Note: the PDK is modified. The flow below ran on ASAP7 with modified .lib files, in which the cells' delays, pin capacitances and power were randomly rescaled. The results are therefore not those of the original ASAP7. The other PDK files (.lef, .gds, wire RC) are unchanged.

===== config.mk =====
export PLATFORM = asap7
export DESIGN_NAME = alu_result_scoreboard
export DESIGN_NICKNAME = d
export VERILOG_FILES = /design/src/rtl/alu_result_scoreboard.sv
export SDC_FILE = /design/constraint.sdc
export NUM_CORES = 1
export LEC_CHECK = 0
export BC_NLDM_LIB_FILES = /design/modified/asap7sc7p5t_AO_RVT_FF_nldm_211120.lib /design/modified/asap7sc7p5t_INVBUF_RVT_FF_nldm_220122.lib /design/modified/asap7sc7p5t_OA_RVT_FF_nldm_211120.lib /design/modified/asap7sc7p5t_SIMPLE_RVT_FF_nldm_211120.lib /design/modified/asap7sc7p5t_SEQ_RVT_FF_nldm_220123.lib
export BUFFER_PORTS_ARGS = -buffer_cell BUFx2_ASAP7_75t_R
export CAP_MARGIN = 5
export CORE_AREA = 1.5 1.5 24.9 25.1
export CORNER = BC
export CTS_CLUSTER_SIZE = 30
export DETAILED_ROUTE_END_ITERATION = 10
export DIE_AREA = 0 0 26.4 26.6
export GPL_ROUTABILITY_DRIVEN = 0
export PLACE_DENSITY = 0.63
export SYNTH_ARGS = -nofsm -noshare
export SYNTH_HDL_FRONTEND = slang
export SYNTH_SLANG_ARGS = --single-unit
export TNS_END_PERCENT = 20

===== constraint.sdc =====
# times in ps, capacitances in fF
create_clock -name clk -period 1080 [get_ports clk]
set_clock_uncertainty 5 [all_clocks]
set_input_delay 216 -clock clk [delete_from_list [all_inputs] [get_ports clk]]
set_output_delay 216 -clock clk [all_outputs]
set_load 3 [all_outputs]

===== src/rtl/alu_result_scoreboard.sv =====
// alu_result_scoreboard: queues golden ALU results, pairs each DUT result with the oldest one
// and keeps saturating per-op/total/error statistics plus a first-mismatch capture.
module alu_result_scoreboard #(
   parameter int RESULT_WIDTH = 8,
   parameter int OP_WIDTH     = 3,
   parameter int NUM_OPS      = 4,
   parameter int DEPTH        = 16,
   parameter int CNT_WIDTH    = 16,
   parameter int TIMEOUT      = 64
) (
   input  logic                          clk,
   input  logic                          rst,
   input  logic                          clear,
   input  logic                          exp_valid,
   output logic                          exp_ready,
   input  logic [RESULT_WIDTH-1:0]       exp_data,
   input  logic [OP_WIDTH-1:0]           exp_op,
   input  logic                          dut_valid,
   input  logic [RESULT_WIDTH-1:0]       dut_result,
   output logic [$clog2(DEPTH):0]        pending,
   output logic [NUM_OPS*CNT_WIDTH-1:0]  match_cnt,
   output logic [CNT_WIDTH-1:0]          total_match,
   output logic [CNT_WIDTH-1:0]          mismatch_cnt,
   output logic [CNT_WIDTH-1:0]          unexpected_cnt,
   output logic [CNT_WIDTH-1:0]          timeout_cnt,
   output logic                          overflow,
   output logic                          err_valid,
   output logic [RESULT_WIDTH-1:0]       err_exp,
   output logic [RESULT_WIDTH-1:0]       err_got,
   output logic [OP_WIDTH-1:0]           err_op,
   output logic                          pass
);
   localparam int AW = $clog2(DEPTH);
   localparam int PW = AW + 1;
   localparam int WW = $clog2(TIMEOUT) + 1;
   localparam int EW = OP_WIDTH + RESULT_WIDTH;
   typedef logic [CNT_WIDTH-1:0] cnt_t;

   logic [EW-1:0]           mem_q [DEPTH];
   logic [AW-1:0]           wptr_q, wptr_d, rptr_q, rptr_d;
   logic [PW-1:0]           cnt_q, cnt_d;
   logic [WW-1:0]           wd_q, wd_d;
   cnt_t [NUM_OPS-1:0]      match_q, match_d;
   cnt_t                    total_q, total_d, mism_q, mism_d, unexp_q, unexp_d, tmo_q, tmo_d;
   logic                    ovf_q, ovf_d, errv_q, errv_d, pass_q, pass_d;
   logic [RESULT_WIDTH-1:0] err_exp_q, err_exp_d, err_got_q, err_got_d;
   logic [OP_WIDTH-1:0]     err_op_q, err_op_d;
   logic [OP_WIDTH-1:0]     head_op;
   logic [RESULT_WIDTH-1:0] head_data;
   logic                    full, have, push, cmp, eq, tmo, pop, cap;

   function automatic cnt_t sat(input cnt_t v, input logic en);
      return (en && !(&v)) ? v + cnt_t'(1) : v;
   endfunction

   assign full              = cnt_q == PW'(DEPTH);
   assign have              = cnt_q != '0;
   assign exp_ready         = !full;
   assign push              = exp_valid && !full;
   assign {head_op, head_data} = mem_q[rptr_q];
   assign cmp               = dut_valid && have;
   assign eq                = dut_result == head_data;
   // a DUT result arriving on the expiry cycle takes precedence over the watchdog
   assign tmo               = have && !dut_valid && wd_q == WW'(TIMEOUT - 1);
   assign pop               = cmp || tmo;
   assign cap               = cmp && !eq && !errv_q;

   always_comb begin
      wptr_d = push ? wptr_q + AW'(1) : wptr_q;
      rptr_d = pop ? rptr_q + AW'(1) : rptr_q;
      cnt_d  = cnt_q + PW'(push) - PW'(pop);
      wd_d   = (pop || !have) ? '0 : wd_q + WW'(1);
      for (int k = 0; k < NUM_OPS; k++)
         match_d[k] = sat(match_q[k], cmp && eq && 32'(head_op) == 32'(k));
      total_d   = sat(total_q, cmp && eq);
      mism_d    = sat(mism_q, cmp && !eq);
      unexp_d   = sat(unexp_q, dut_valid && !have);
      tmo_d     = sat(tmo_q, tmo);
      ovf_d     = ovf_q || (exp_valid && full);
      errv_d    = errv_q || cap;
      err_exp_d = cap ? head_data : err_exp_q;
      err_got_d = cap ? dut_result : err_got_q;
      err_op_d  = cap ? head_op : err_op_q;
      pass_d    = !ovf_d && mism_d == '0 && unexp_d == '0 && tmo_d == '0 && cnt_d == '0;
   end

   always_ff @(posedge clk)
      if (push) mem_q[wptr_q] <= {exp_op, exp_data};

   always_ff @(posedge clk) begin
      if (!rst || clear) begin
         wptr_q    <= '0;
         rptr_q    <= '0;
         cnt_q     <= '0;
         wd_q      <= '0;
         match_q   <= '0;
         total_q   <= '0;
         mism_q    <= '0;
         unexp_q   <= '0;
         tmo_q     <= '0;
         ovf_q     <= 1'b0;
         errv_q    <= 1'b0;
         err_exp_q <= '0;
         err_got_q <= '0;
         err_op_q  <= '0;
         pass_q    <= 1'b1;
      end else begin
         wptr_q    <= wptr_d;
         rptr_q    <= rptr_d;
         cnt_q     <= cnt_d;
         wd_q      <= wd_d;
         match_q   <= match_d;
         total_q   <= total_d;
         mism_q    <= mism_d;
         unexp_q   <= unexp_d;
         tmo_q     <= tmo_d;
         ovf_q     <= ovf_d;
         errv_q    <= errv_d;
         err_exp_q <= err_exp_d;
         err_got_q <= err_got_d;
         err_op_q  <= err_op_d;
         pass_q    <= pass_d;
      end
   end

   assign pending        = cnt_q;
   assign match_cnt      = match_q;
   assign total_match    = total_q;
   assign mismatch_cnt   = mism_q;
   assign unexpected_cnt = unexp_q;
   assign timeout_cnt    = tmo_q;
   assign overflow       = ovf_q;
   assign err_valid      = errv_q;
   assign err_exp        = err_exp_q;
   assign err_got        = err_got_q;
   assign err_op         = err_op_q;
   assign pass           = pass_q;
endmodule


===== asap7_excerpts/config.mk =====
# Excerpt of asap7/config.mk
# The design's config.mk overrides what is set with ?=.
export DONT_USE_CELLS          = *x1p*_ASAP7* *xp*_ASAP7*
export DONT_USE_CELLS          += SDF* ICG*
export PLACE_DENSITY ?= 0.60
export MIN_ROUTING_LAYER       ?= M2
export MIN_CLK_ROUTING_LAYER   ?= M4
export MAX_ROUTING_LAYER       ?= M7

===== asap7_excerpts/tech.lef =====
# Excerpt of asap7/lef/asap7_tech_1x_201209.lef
LAYER M2
  TYPE ROUTING ;
  DIRECTION HORIZONTAL ;
  WIDTH 0.018 ;
  PITCH 0.045 0.036 ;
END M2
LAYER M3
  TYPE ROUTING ;
  DIRECTION VERTICAL ;
  PITCH 0.036 ;
  WIDTH 0.018 ;
END M3
LAYER M4
  TYPE ROUTING ;
  DIRECTION HORIZONTAL ;
  PITCH 0.048 ;
  WIDTH 0.024 ;
END M4
LAYER M5
  TYPE ROUTING ;
  DIRECTION VERTICAL ;
  PITCH 0.048 ;
  WIDTH 0.024 ;
END M5
LAYER M6
  TYPE ROUTING ;
  DIRECTION HORIZONTAL ;
  PITCH 0.064 ;
  WIDTH 0.032 ;
END M6
LAYER M7
  TYPE ROUTING ;
  DIRECTION VERTICAL ;
  PITCH 0.064 ;
  WIDTH 0.032 ;
  TYPE ROUTING ;
  DIRECTION VERTICAL ;
END M7
# Excerpt of asap7/lef/asap7sc7p5t_28_R_1x_220121a.lef
SITE asap7sc7p5t
  CLASS CORE ;
  SIZE 0.054 BY 0.270 ;
END asap7sc7p5t

===== asap7_excerpts/setRC.tcl =====
# Excerpt of asap7/setRC.tcl
# kohm/um and fF/um, for estimates until the routed wires are extracted.
set_layer_rc -layer M2 -resistance 4.62311E-02 -capacitance 1.84542E-01
set_layer_rc -layer M3 -resistance 3.63251E-02 -capacitance 1.53955E-01
set_layer_rc -layer M4 -resistance 2.03083E-02 -capacitance 1.89434E-01
set_layer_rc -layer M5 -resistance 1.93005E-02 -capacitance 1.71593E-01
set_layer_rc -layer M6 -resistance 1.18619E-02 -capacitance 1.76146E-01
set_layer_rc -layer M7 -resistance 1.25311E-02 -capacitance 1.47030E-01
set_wire_rc -signal -resistance 3.23151E-02 -capacitance 1.73323E-01
set_wire_rc -clock -resistance 5.13971E-02 -capacitance 1.44549E-01

===== asap7_excerpts/modified/cells.lib =====
/* Modified .lib (not the original ASAP7 values) */
/* An excerpt, not the whole library; the values are the modified ones that the flow read. It holds,
   for a selection of cell families, the type with the most total area after synthesis of the first
   run. Some cells of the worst setup path after synthesis of the first run are included. Delay
   tables are given for some arcs of that path, cut to the rows and columns near its slews and
   loads. Where several tables fit an arc's edges, the slowest sets its delay; tables that set no
   delay on this path are left out. Further tables are examples, with their first few index points
   only. Units and nominal conditions, the same in each file, are given once. Everything else is
   left out. */
/* /design/modified/asap7sc7p5t_AO_RVT_FF_nldm_211120.lib (modified) */
library (asap7sc7p5t_AO_RVT_FF_nldm_211120) {
  delay_model : table_lookup;
  capacitive_load_unit (1,ff);
  leakage_power_unit : "1pW";
  time_unit : "1ps";
  voltage_unit : "1V";
  nom_voltage : 0.77;
  lu_table_template (delay_template_7x7_x1) {
    variable_1 : input_net_transition;
    variable_2 : total_output_net_capacitance;
  }
  power_lut_template (power_template_7x7_x1) {
    variable_1 : input_transition_time;
    variable_2 : total_output_net_capacitance;
  }
  cell (AO21x1_ASAP7_75t_R) {
    area : 0.08748;
    leakage_power () {
      value : 70.533;
    }
    pin (Y) {
      direction : output;
      function : "(A1 * A2) + (B)";
      max_capacitance : 46.08;
      timing () {
        related_pin : "B";
        timing_sense : positive_unate;
        timing_type : combinational;
        when : "(!A1 * A2)";
        cell_fall (delay_template_7x7_x1) {
          index_1 ("10, 20, 40");
          index_2 ("2.88, 5.76");
          values ( \
            "24.7146, 32.4747", \
            "27.1037, 34.8675", \
            "30.8979, 38.7222" \
          );
        }
      }
      internal_power () {
        related_pin : "B";
        when : "(!A1 * !A2)";
        rise_power (power_template_7x7_x1) {
          index_1 ("5, 10, 20");
          index_2 ("0.72, 1.44");
          values ( \
            "0.113352, 0.118685", \
            "0.10791, 0.112298", \
            "0.104723, 0.1087" \
          );
        }
      }
    }
    pin (A1) {
      direction : input;
      capacitance : 0.589008;
    }
    pin (A2) {
      direction : input;
      capacitance : 0.602464;
    }
    pin (B) {
      direction : input;
      capacitance : 0.60274;
    }
  }
}
/* /design/modified/asap7sc7p5t_INVBUF_RVT_FF_nldm_220122.lib (modified) */
library (asap7sc7p5t_INVBUF_RVT_FF_nldm_211120) {
  lu_table_template (delay_template_7x7_x1) {
    variable_1 : input_net_transition;
    variable_2 : total_output_net_capacitance;
  }
  cell (BUFx2_ASAP7_75t_R) {
    area : 0.0729;
    leakage_power () {
      value : 60.0152;
    }
    pin (Y) {
      direction : output;
      function : "A";
      max_capacitance : 92.16;
      timing () {
        related_pin : "A";
        timing_sense : positive_unate;
        timing_type : combinational;
        cell_rise (delay_template_7x7_x1) {
          index_1 ("5, 10");
          index_2 ("1.44, 2.88");
          values ( \
            "13.603, 16.0545", \
            "15.2375, 17.6828" \
          );
        }
      }
    }
    pin (A) {
      direction : input;
      capacitance : 0.68668;
    }
  }
  cell (INVx1_ASAP7_75t_R) {
    area : 0.04374;
    leakage_power () {
      value : 21.2005;
    }
    pin (Y) {
      direction : output;
      function : "!A";
      max_capacitance : 46.08;
      timing () {
        related_pin : "A";
        timing_sense : negative_unate;
        timing_type : combinational;
        cell_fall (delay_template_7x7_x1) {
          index_1 ("5, 10, 20");
          index_2 ("0.72, 1.44, 2.88");
          values ( \
            "5.91389, 8.03728, 12.259", \
            "7.44714, 10.0003, 14.3258", \
            "9.37616, 12.8019, 18.0922" \
          );
        }
      }
    }
    pin (A) {
      direction : input;
      capacitance : 0.581159;
    }
  }
}
/* /design/modified/asap7sc7p5t_OA_RVT_FF_nldm_211120.lib (modified) */
library (asap7sc7p5t_OA_RVT_FF_nldm_211120) {
  lu_table_template (delay_template_7x7_x1) {
    variable_1 : input_net_transition;
    variable_2 : total_output_net_capacitance;
  }
  cell (OA211x2_ASAP7_75t_R) {
    area : 0.11664;
    leakage_power () {
      value : 71.4155;
    }
    pin (Y) {
      direction : output;
      function : "(A1 * B * C) + (A2 * B * C)";
      max_capacitance : 92.16;
      timing () {
        related_pin : "A1";
        timing_sense : positive_unate;
        timing_type : combinational;
        cell_rise (delay_template_7x7_x1) {
          index_1 ("5, 10, 20");
          index_2 ("1.44, 2.88, 5.76");
          values ( \
            "21.2949, 24.4679, 29.7084", \
            "22.8566, 25.9243, 31.19", \
            "25.8633, 29.0055, 34.2514" \
          );
        }
      }
    }
    pin (A1) {
      direction : input;
      capacitance : 0.573636;
    }
    pin (A2) {
      direction : input;
      capacitance : 0.604644;
    }
    pin (B) {
      direction : input;
      capacitance : 0.463238;
    }
    pin (C) {
      direction : input;
      capacitance : 0.474097;
    }
  }
}
/* /design/modified/asap7sc7p5t_SIMPLE_RVT_FF_nldm_211120.lib (modified) */
library (asap7sc7p5t_SIMPLE_RVT_FF_nldm_250407) {
  lu_table_template (delay_template_7x7) {
    variable_1 : input_net_transition;
    variable_2 : total_output_net_capacitance;
  }
  power_lut_template (power_template_7x7) {
    variable_1 : input_transition_time;
    variable_2 : total_output_net_capacitance;
  }
  cell (AND3x1_ASAP7_75t_R) {
    area : 0.08748;
    cell_leakage_power : 63.1927;
    leakage_power () {
      value : 63.1927;
    }
    pin (Y) {
      direction : output;
      function : "(A * B * C)";
      max_capacitance : 46.08;
      timing () {
        related_pin : "C";
        timing_sense : positive_unate;
        timing_type : combinational;
        cell_rise (delay_template_7x7) {
          index_1 ("10, 20, 40");
          index_2 ("0.72, 1.44");
          values ( \
            "16.2016, 18.5679", \
            "17.2924, 19.6666", \
            "18.864, 21.3046" \
          );
        }
      }
    }
    pin (A) {
      direction : input;
      capacitance : 0.699055;
    }
    pin (B) {
      direction : input;
      capacitance : 0.655318;
    }
    pin (C) {
      direction : input;
      capacitance : 0.690596;
    }
  }
  cell (FAx1_ASAP7_75t_R) {
    area : 0.20412;
    cell_leakage_power : 165.79;
    leakage_power () {
      value : 165.79;
    }
    pin (CON) {
      direction : output;
      function : "(!A * !B) + (!A * !CI) + (!B * !CI)";
      max_capacitance : 46.08;
      timing () {
        related_pin : "CI";
        timing_sense : negative_unate;
        timing_type : combinational;
        when : "(!A * B)";
        cell_rise (delay_template_7x7) {
          index_1 ("10, 20, 40, 80");
          index_2 ("1.44, 2.88");
          values ( \
            "17.8671, 25.1114", \
            "20.7781, 28.0299", \
            "26.3792, 34.0623", \
            "34.2497, 44.1937" \
          );
        }
      }
    }
    pin (SN) {
      direction : output;
      function : "(A * B * !CI) + (A * !B * CI) + (!A * B * CI) + (!A * !B * !CI)";
      max_capacitance : 46.08;
    }
    pin (A) {
      direction : input;
      capacitance : 2.45194;
    }
    pin (B) {
      direction : input;
      capacitance : 2.69038;
    }
    pin (CI) {
      direction : input;
      capacitance : 1.98155;
    }
  }
  cell (NAND2x1_ASAP7_75t_R) {
    area : 0.08748;
    cell_leakage_power : 81.7855;
    leakage_power () {
      value : 81.7855;
    }
    pin (Y) {
      direction : output;
      function : "(!A) + (!B)";
      max_capacitance : 46.08;
      timing () {
        related_pin : "B";
        timing_sense : negative_unate;
        timing_type : combinational;
        cell_rise (delay_template_7x7) {
          index_1 ("10, 20, 40, 80");
          index_2 ("1.44, 2.88, 5.76, 11.52");
          values ( \
            "13.0896, 18.3351, 28.5509, 48.6491", \
            "16.9488, 22.7895, 33.0243, 53.1953", \
            "22.4268, 30.0945, 42.0902, 62.3738", \
            "30.4513, 40.5031, 56.382, 80.6108" \
          );
        }
      }
    }
    pin (A) {
      direction : input;
      capacitance : 0.884764;
    }
    pin (B) {
      direction : input;
      capacitance : 0.886051;
    }
  }
  cell (NOR2x1_ASAP7_75t_R) {
    area : 0.08748;
    cell_leakage_power : 48.1665;
    leakage_power () {
      value : 48.1665;
    }
    pin (Y) {
      direction : output;
      function : "(!A * !B)";
      max_capacitance : 46.08;
      timing () {
        related_pin : "B";
        timing_sense : negative_unate;
        timing_type : combinational;
        cell_fall (delay_template_7x7) {
          index_1 ("40, 80");
          index_2 ("0.72, 1.44, 2.88");
          values ( \
            "12.2278, 15.9686, 22.0081", \
            "15.5834, 20.505, 28.4445" \
          );
        }
      }
      internal_power () {
        related_pin : "B";
        rise_power (power_template_7x7) {
          index_1 ("5, 10, 20");
          index_2 ("0.72, 1.44");
          values ( \
            "0.355494, 0.363709", \
            "0.34636, 0.353173", \
            "0.344746, 0.348203" \
          );
        }
      }
    }
    pin (A) {
      direction : input;
      capacitance : 1.26375;
    }
    pin (B) {
      direction : input;
      capacitance : 1.28086;
    }
  }
  cell (OR3x1_ASAP7_75t_R) {
    area : 0.08748;
    cell_leakage_power : 68.4383;
    leakage_power () {
      value : 68.4383;
    }
    pin (Y) {
      direction : output;
      function : "(A) + (B) + (C)";
      max_capacitance : 46.08;
      timing () {
        related_pin : "A";
        timing_sense : positive_unate;
        timing_type : combinational;
        cell_rise (delay_template_7x7) {
          index_1 ("5, 10");
          index_2 ("0.72, 1.44");
          values ( \
            "11.4834, 13.876", \
            "13.101, 15.4967" \
          );
        }
      }
    }
    pin (A) {
      direction : input;
      capacitance : 0.699454;
    }
    pin (B) {
      direction : input;
      capacitance : 0.65611;
    }
    pin (C) {
      direction : input;
      capacitance : 0.691507;
    }
  }
  cell (XNOR2x2_ASAP7_75t_R) {
    area : 0.16038;
    cell_leakage_power : 199.131;
    leakage_power () {
      value : 199.131;
    }
    pin (Y) {
      direction : output;
      function : "(A * B) + (!A * !B)";
      max_capacitance : 92.16;
      timing () {
        related_pin : "B";
        timing_sense : non_unate;
        timing_type : combinational;
        cell_rise (delay_template_7x7) {
          index_1 ("10, 20");
          index_2 ("1.44, 2.88");
          values ( \
            "22.8354, 25.2148", \
            "25.6014, 27.9794" \
          );
        }
      }
    }
    pin (A) {
      direction : input;
      capacitance : 1.19046;
    }
    pin (B) {
      direction : input;
      capacitance : 1.11577;
    }
  }
}
/* /design/modified/asap7sc7p5t_SEQ_RVT_FF_nldm_220123.lib (modified) */
library (asap7sc7p5t_SEQ_RVT_FF_nldm_220123) {
  lu_table_template (delay_template_7x7) {
    variable_1 : input_net_transition;
    variable_2 : total_output_net_capacitance;
  }
  power_lut_template (passive_power_template_7x1) {
    variable_1 : input_transition_time;
  }
  cell (DFFHQNx1_ASAP7_75t_R) {
    area : 0.2916;
    leakage_power () {
      value : 135.628;
    }
    pin (QN) {
      direction : output;
      function : "IQN";
      max_capacitance : 46.08;
      timing () {
        related_pin : "CLK";
        timing_sense : non_unate;
        timing_type : rising_edge;
        cell_rise (delay_template_7x7) {
          index_1 ("5, 10");
          index_2 ("0.72, 1.44, 2.88");
          values ( \
            "57.3833, 63.0465, 72.3059", \
            "60.0573, 65.6528, 74.9227" \
          );
        }
      }
    }
    pin (CLK) {
      direction : input;
      capacitance : 0.422828;
      internal_power () {
        when : "(!D * !QN)";
        fall_power (passive_power_template_7x1) {
          index_1 ("5, 10");
          values ( \
            "0.678842, 0.673363" \
          );
        }
      }
    }
    pin (D) {
      direction : input;
      capacitance : 0.503293;
    }
    ff (IQN,IQNN) {
      clocked_on : "CLK";
      next_state : "!D";
    }
  }
}

(results with the modified .lib)
Cells and area after synthesis of the first run, for the excerpt's cell types --
Cells by type:
- DFFHQNx1 | number 350, area 102.060 um2
- NOR2x1 | number 218, area 19.071 um2
- AO21x1 | number 198, area 17.321 um2
- OA211x2 | number 123, area 14.347 um2
- NAND2x1 | number 140, area 12.247 um2
- INVx1 | number 261, area 11.416 um2
- XNOR2x2 | number 56, area 8.981 um2
- AND3x1 | number 89, area 7.786 um2
- BUFx2 | number 94, area 6.853 um2
- OR3x1 | number 65, area 5.686 um2
- FAx1 | number 1, area 0.204 um2
- types not in the excerpt (24) | number 305, area 32.411 um2
- total | number 1900, area 238.383 um2

Slew, load and delay along the worst setup path after synthesis of the first run --
No wires, ideal clock.
Launch: path kind input port to flip-flop, input arrival 216.0 ps
Arcs:
- INVx1 | timing arc A->Y, edges rise->fall, slew at the input 0.0 ps, fanout 3, output load 1.93 fF, arc delay 7.5 ps
- AO21x1 | timing arc B->Y, edges fall->fall, slew at the input 12.7 ps, fanout 6, output load 4.79 fF, arc delay 30.5 ps
- NAND2x1 | timing arc B->Y, edges fall->rise, slew at the input 30.0 ps, fanout 2, output load 3.72 fF, arc delay 29.7 ps
- AOI21x1 | timing arc A2->Y, edges rise->fall, slew at the input 38.2 ps, fanout 1, output load 1.98 fF, arc delay 15.1 ps
- FAx1 | timing arc CI->CON, edges fall->rise, slew at the input 24.1 ps, fanout 3, output load 2.82 fF, arc delay 29.0 ps
- NOR2x1 | timing arc B->Y, edges rise->fall, slew at the input 51.4 ps, fanout 1, output load 0.49 fF, arc delay 11.9 ps
- AO32x1 | timing arc A3->Y, edges fall->fall, slew at the input 15.9 ps, fanout 1, output load 1.01 fF, arc delay 28.5 ps
- XNOR2x2 | timing arc B->Y, edges fall->rise, slew at the input 11.9 ps, fanout 2, output load 1.94 fF, arc delay 24.2 ps
- AND4x1 | timing arc B->Y, edges rise->rise, slew at the input 11.6 ps, fanout 1, output load 0.60 fF, arc delay 19.2 ps
- AND5x1 | timing arc E->Y, edges rise->rise, slew at the input 8.8 ps, fanout 1, output load 0.69 fF, arc delay 27.1 ps
- AND3x1 | timing arc C->Y, edges rise->rise, slew at the input 11.1 ps, fanout 1, output load 0.60 fF, arc delay 15.9 ps
- AND5x1 | timing arc E->Y, edges rise->rise, slew at the input 7.8 ps, fanout 1, output load 0.60 fF, arc delay 26.7 ps
- AND5x1 | timing arc E->Y, edges rise->rise, slew at the input 10.6 ps, fanout 1, output load 1.09 fF, arc delay 28.3 ps
- AO31x2 | timing arc A3->Y, edges rise->rise, slew at the input 13.7 ps, fanout 1, output load 0.50 fF, arc delay 17.2 ps
End of the path: arrival 526.7 ps, data required time 1049.2 ps, setup slack 522.5 ps

(results with the modified .lib)
==> results.toml, run 1 <==
[clock_network]
cts_buffer_depth = 3
cts-resized-gates = 0
htree_levels = 1
cts_sinks = 350
postCtsHoldBufs = 0
clk_pin_slew_ps = 15
insertion_delay_ps = 76
numCtsBuffers = 17
clockRootBuffer = "BUFx8"
cts_setup_buffers = 0
cts_tree = "done"

[routing]
vias_per_cell = 7.45
routedWlPerCell_um = 2.27
dr_total_vias = 16200
post-route-drc-count = 0
firstDrtPassIters = 4
totalWireLength_um = 4950
drt_iter0_markers = 328
ant_nets = 0

[global_route]
grt_pass1_vias = 14500
grt_pass1_wl_um = 7650
grt.overflow.total = 0
grtUsageTotal_pct = 8.19
grt_max_degree = 117

[synthesis]
ys_types = 35
netlist_instances = 1900
synth_area_leaders = "DFFHQNx1 (43%), NOR2x1 (8.0%), AO21x1 (7.3%), OA211x2 (6.0%), NAND2x1 (5.1%)"
yosysWarnings = 1
synth_seq_area_share_pct = 42.8
yosys.area.top_type_share_pct = 42.8
synth_fp_nets = 1925
synth.cell_area_um2 = 238
synth_seq_cells = 350
avgSynthCellArea_um2 = 0.125
yosysTopAreaCell = "DFFHQNx1"

[layout]
area_growth_pct = 7.35
final_cell_mix = "DFFHQNx1 (349), INVx1 (262), NOR2x1 (218), AO21x1 (198), BUFx2 (179)"
final_util_pct = 47.1
multiInputGateArea_um2 = 117
finish.instance_area_um2 = 256
seqCellArea_um2 = 102
drive_above_1_share_pct = 26.8
antenna_cells = 0
n_fill_cell = 2746
layout_commonest_cell = "DFFHQNx1"
nNetsFinal = 2024

[sta]
fin_setup_tns_ps = 0
fmax_mhz = 1540
rsz0062_at_grt = "no"
timing.max_slew.rel_slack_pct = 27.7
tightest_slew_ps = 231
setup_viol = 0
whs_ps = 56.9
period_needed_ps = 648
finalHoldViolCount = 0
drv_slew = 0
fin_crit_sh_pct = 60.0
worst_slack_ps = 432

[pwr]
leakage_nw = 150
peakVddDrop_uv = 1150
power_density_nw_per_um2 = 3380

[worst_setup_path]
ff2ff_path_depth = 11
rr_endpoint = "match_cnt[15]"
arrival_ps = 695
worstSetupEndpoint = "match_cnt[15]"
crit_path_end_kind = "flip-flop"
cp_max_fo = 45
cp-start-kind = "flip-flop"
ff2ff_setup_slack_ps = 432
critPathRequiredTime_ps = 1126
path_class = "reg -> reg"

[run_status]
status = "finished clean"

[floorplanning]
coreArea_um2 = 543
row_count = 86
die_h_um = 26.6
die_width_um = 26.4
io_pins = 180
die_area_um2 = 702
initial_utilization_pct = 43.9

[placed_design]
place_ws_ps = 444
hpwlAfterDp_um = 3440
dpl_cell_area_um2 = 249
port_buffers = 179

[flow_run]
cap_violations = 0

[hold_path]
hp-class = "reg -> reg"
[routing by layer]
metal	GRT usage, %	wire, um	up-vias
M6	0	0	0
M1	-	-	6476
M5	2.04	187	0
M4	1.30	333	135
M7	0	0	-
M3	16.3	2310	765
M2	20.2	2120	8871
[worst min-delay path by stage]
stage | startpoint | end | slack, ps | depth (start not counted)
4_1_cts | match_cnt[8] | match_cnt[8] | 58 | 1
3_3_place_gp | total_match[15] | total_match[15] | 56 | 1
6_report | match_cnt[8] | match_cnt[8] | 57 | 1
3_5_place_dp | match_cnt[15] | match_cnt[15] | 57 | 1
5_1_grt | match_cnt[8] | match_cnt[8] | 58 | 1
2_1_floorplan | total_match[15] | total_match[15] | 53 | 1
[sequential cells by signal, summed over array words and instances, names as in the netlist, 3 cells and up, named ones only]
register / cells
rptr_q: 4
timeout_cnt: 16
mismatch_cnt: 16
err_got: 8
pending: 5
mem_q: 176
wptr_q: 4
wd_q: 7
match_cnt: 64
total_match: 16
err_op: 3
unexpected_cnt: 16
err_exp: 8
[power by group]
group	switching, mW	leakage [nW]	total [mW]	internal, mW
Sequential	0.0148	46.6	0.495	0.480
Combinational	0.0563	99.3	0.0994	0.0431
Clock	0.156	4.16	0.269	0.113
Total	0.227	150	0.864	0.637
[cell usage after synthesis (all sizes together)]
cell	n
OR3	65
NAND2	140
OAI22	3
INV	263
XNOR2	56
XOR2	3
AND2	67
AOI22	1
AOI211	2
NAND3	2
OR4	39
DFFHQN	350
AOI221	1
OA211	123
NOR2	218
OR2	50
AO31	1
AND5	8
AO221	1
AO32	1
FA	1
AOI21	16
BUF	103
AND3	89
AND4	14
OA33	16
AO21	198
OR5	18
OA21	8
NOR3	4
OAI21	39
[final cells by class]
type / instances / share of cell area (%)
Clock buffer: 22 / 2.19
Sequential cell: 350 / 39.9
Inverter: 263 / 4.51
Multi-Input combinational cell: 1184 / 45.7
Clock inverter: 7 / 0.456
Timing Repair Buffer: 183 / 5.26
Tap cell: 172 / 1.96
[stage by stage]
stage / instances / total power, mW
after floorplan: 1900 / 0.596
after global placement: 2152 / 0.611
after detailed placement: 2152 / 0.611
after CTS: 2181 / 0.869
after global routing: 2181 / 0.887
final: 2181 / 0.864
[cells by family (layout without fill, tap and decap cells)]
group / count (synthesis) / count (layout) / share of synthesized area, %
AO/OA/AOI/OAI: 410 / 410 / 18.0
XOR/XNOR: 59 / 59 / 3.97
adder cells (fa/ha/maj): 1 / 1 / 0.0856
buffers and inverters: 366 / 475 / 8.12
flip-flops: 350 / 350 / 42.8
AND/OR/NAND/NOR: 714 / 714 / 27.0
[critical path, cell delays in order, from the launching register on]
cell and delay, ps:
DFFHQNx1 63, BUFx3 44, INVx2 76, OA211x2 61
OA33x2 33, NAND2x1 22, XNOR2x2 29, OR5x1 78
OR4x1 78, OR4x1 60, OR3x1 35, AOI21x1 11
Note: power is estimated with default switching activity, not from simulation.
==> run 2: changes to the inputs <==
Clock period 1080 ps to 610 ps, I/O delays scaled along.
(results with the modified .lib)
==> run 2 against run 1 <==
Worst setup slack lost 400 ps; clock power grew 85%; utilization grew 0.18 points; global-route usage shrank 0.059 points; cell area grew 0.38%; critical endpoint unchanged.
==> results.toml, run 2 (synthesis gave the netlist of run 1 again) <==
[run_status]
status = "finished clean"

[clock_network]
cts-resized-gates = 0
insertion_delay_ps = 76
clk_pin_slew_ps = 16
cts_tree = "done"
cts_setup_buffers = 0
postCtsHoldBufs = 0
clockRootBuffer = "BUFx8"
cts_sinks = 350
numCtsBuffers = 17
cts_buffer_depth = 3
htree_levels = 1

[floorplanning]
die_width_um = 26.4
io_pins = 180
row_count = 86
coreArea_um2 = 543
initial_utilization_pct = 43.9
die_area_um2 = 702
die_h_um = 26.6

[pwr]
power_density_nw_per_um2 = 6040
report.power.total_mw = 1.55
leakage_nw = 151
peakVddDrop_uv = 2090

[sta]
timing.max_slew.rel_slack_pct = 31.0
fmax_mhz = 1730
fin_setup_tns_ps = 0
finalHoldViolCount = 0
worst_slack_ps = 31.2
fin_crit_sh_pct = 94.9
setup_viol = 0
drv_slew = 0
rsz0062_at_grt = "no"
period_needed_ps = 579
tightest_slew_ps = 221

[layout]
drive_above_1_share_pct = 27.0
layout_commonest_cell = "DFFHQNx1"
area_growth_pct = 7.76
n_fill_cell = 2738
antenna_cells = 0
seqCellArea_um2 = 102
final_cell_mix = "DFFHQNx1 (349), INVx1 (263), NOR2x1 (218), AO21x1 (198), BUFx2 (179)"
largest_reg_flops = 176
multiInputGateArea_um2 = 117
nNetsFinal = 2030
instances_no_fill = 2187
largest_register = "mem_q"
finish.instance_area_um2 = 257

[routing]
wl_m4_um = 312
vias_per_cell = 7.41
totalWireLength_um = 4920
post-route-drc-count = 0
dr_total_vias = 16200
firstDrtPassIters = 4
drt-m2-wl_um = 2100
drt_iter0_markers = 333
ant_nets = 0
routedWlPerCell_um = 2.25
wl_m3_um = 2340

[global_route]
grt_max_degree = 129
grtUsageTotal_pct = 8.13
grt.overflow.total = 0
grt_pass1_vias = 14400
grt_pass1_wl_um = 7610

[placed_design]
hpwlAfterDp_um = 3450
place_ws_ps = 76.7
post-place-cells = 2158
port_buffers = 179
dpl_cell_area_um2 = 250

[worst_setup_path]
arrival_ps = 624
critPathRequiredTime_ps = 655
cp-start-kind = "flip-flop"
crit_path_end_kind = "flip-flop"
path_class = "reg -> reg"
cp_max_fo = 128

[hold_path]
hp-class = "reg -> reg"

[flow_run]
cap_violations = 0
[run 2: per-stage QoR]
| stage | util [%] | hold WS [ps] |
|---|---|---|
| floorplan | - | 53.3 |
| global placement | 46.0 | 56.0 |
| detailed placement | 46.0 | 56.1 |
| CTS | 47.3 | 56.6 |
| global route | 47.3 | 54.8 |
| finish | 47.3 | 56.4 |
[run 2: where the power goes]
group          switching (mW)  total [mW]  leakage, nW  internal [mW]
combinational           0.100       0.177          100         0.0770
sequential             0.0261       0.876         46.6          0.850
clock                   0.280       0.498         4.50          0.218
total                   0.407        1.55          151           1.15
[run 2: worst max-delay path: stages, from the launching register on]
cell and delay [ps]:
DFFHQNx3 93, BUFx24 33, OA211x2 60, OA33x2 38, AOI21x1 14, OAI22x1 12
OR5x1 62, OR4x1 65, OR4x1 62, OR3x1 35, AOI21x1 11
[run 2: worst paths after layout]
check | to | slack [ps] | startpoint | cells after the start
setup / recovery | match_cnt[15] | 31 | flip-flop | 10
setup reg to reg | match_cnt[15] | 31 | flip-flop | 10
hold / removal | total_match[15] | 56 | total_match[15] | 1
hold reg to reg | total_match[15] | 56 | total_match[15] | 1
[run 2: layout make-up]
type,instances,area share (%)
inverters,263,4.50
repair buffers,189,5.56
multi-input cells,1184,45.6
clock buffers,23,2.38
well taps,172,1.95
clock inverters,6,0.312
flip-flops and latches,350,39.7
[run 2: layer usage]
| metal | global-route usage [%] | share of wire [%] |
|---|---|---|
| M7 | 0 | 0 |
| M5 | 1.87 | 3.4 |
| M4 | 1.23 | 6.3 |
| M6 | 0 | 0 |
| M2 | 19.7 | 43 |
| M3 | 16.6 | 48 |
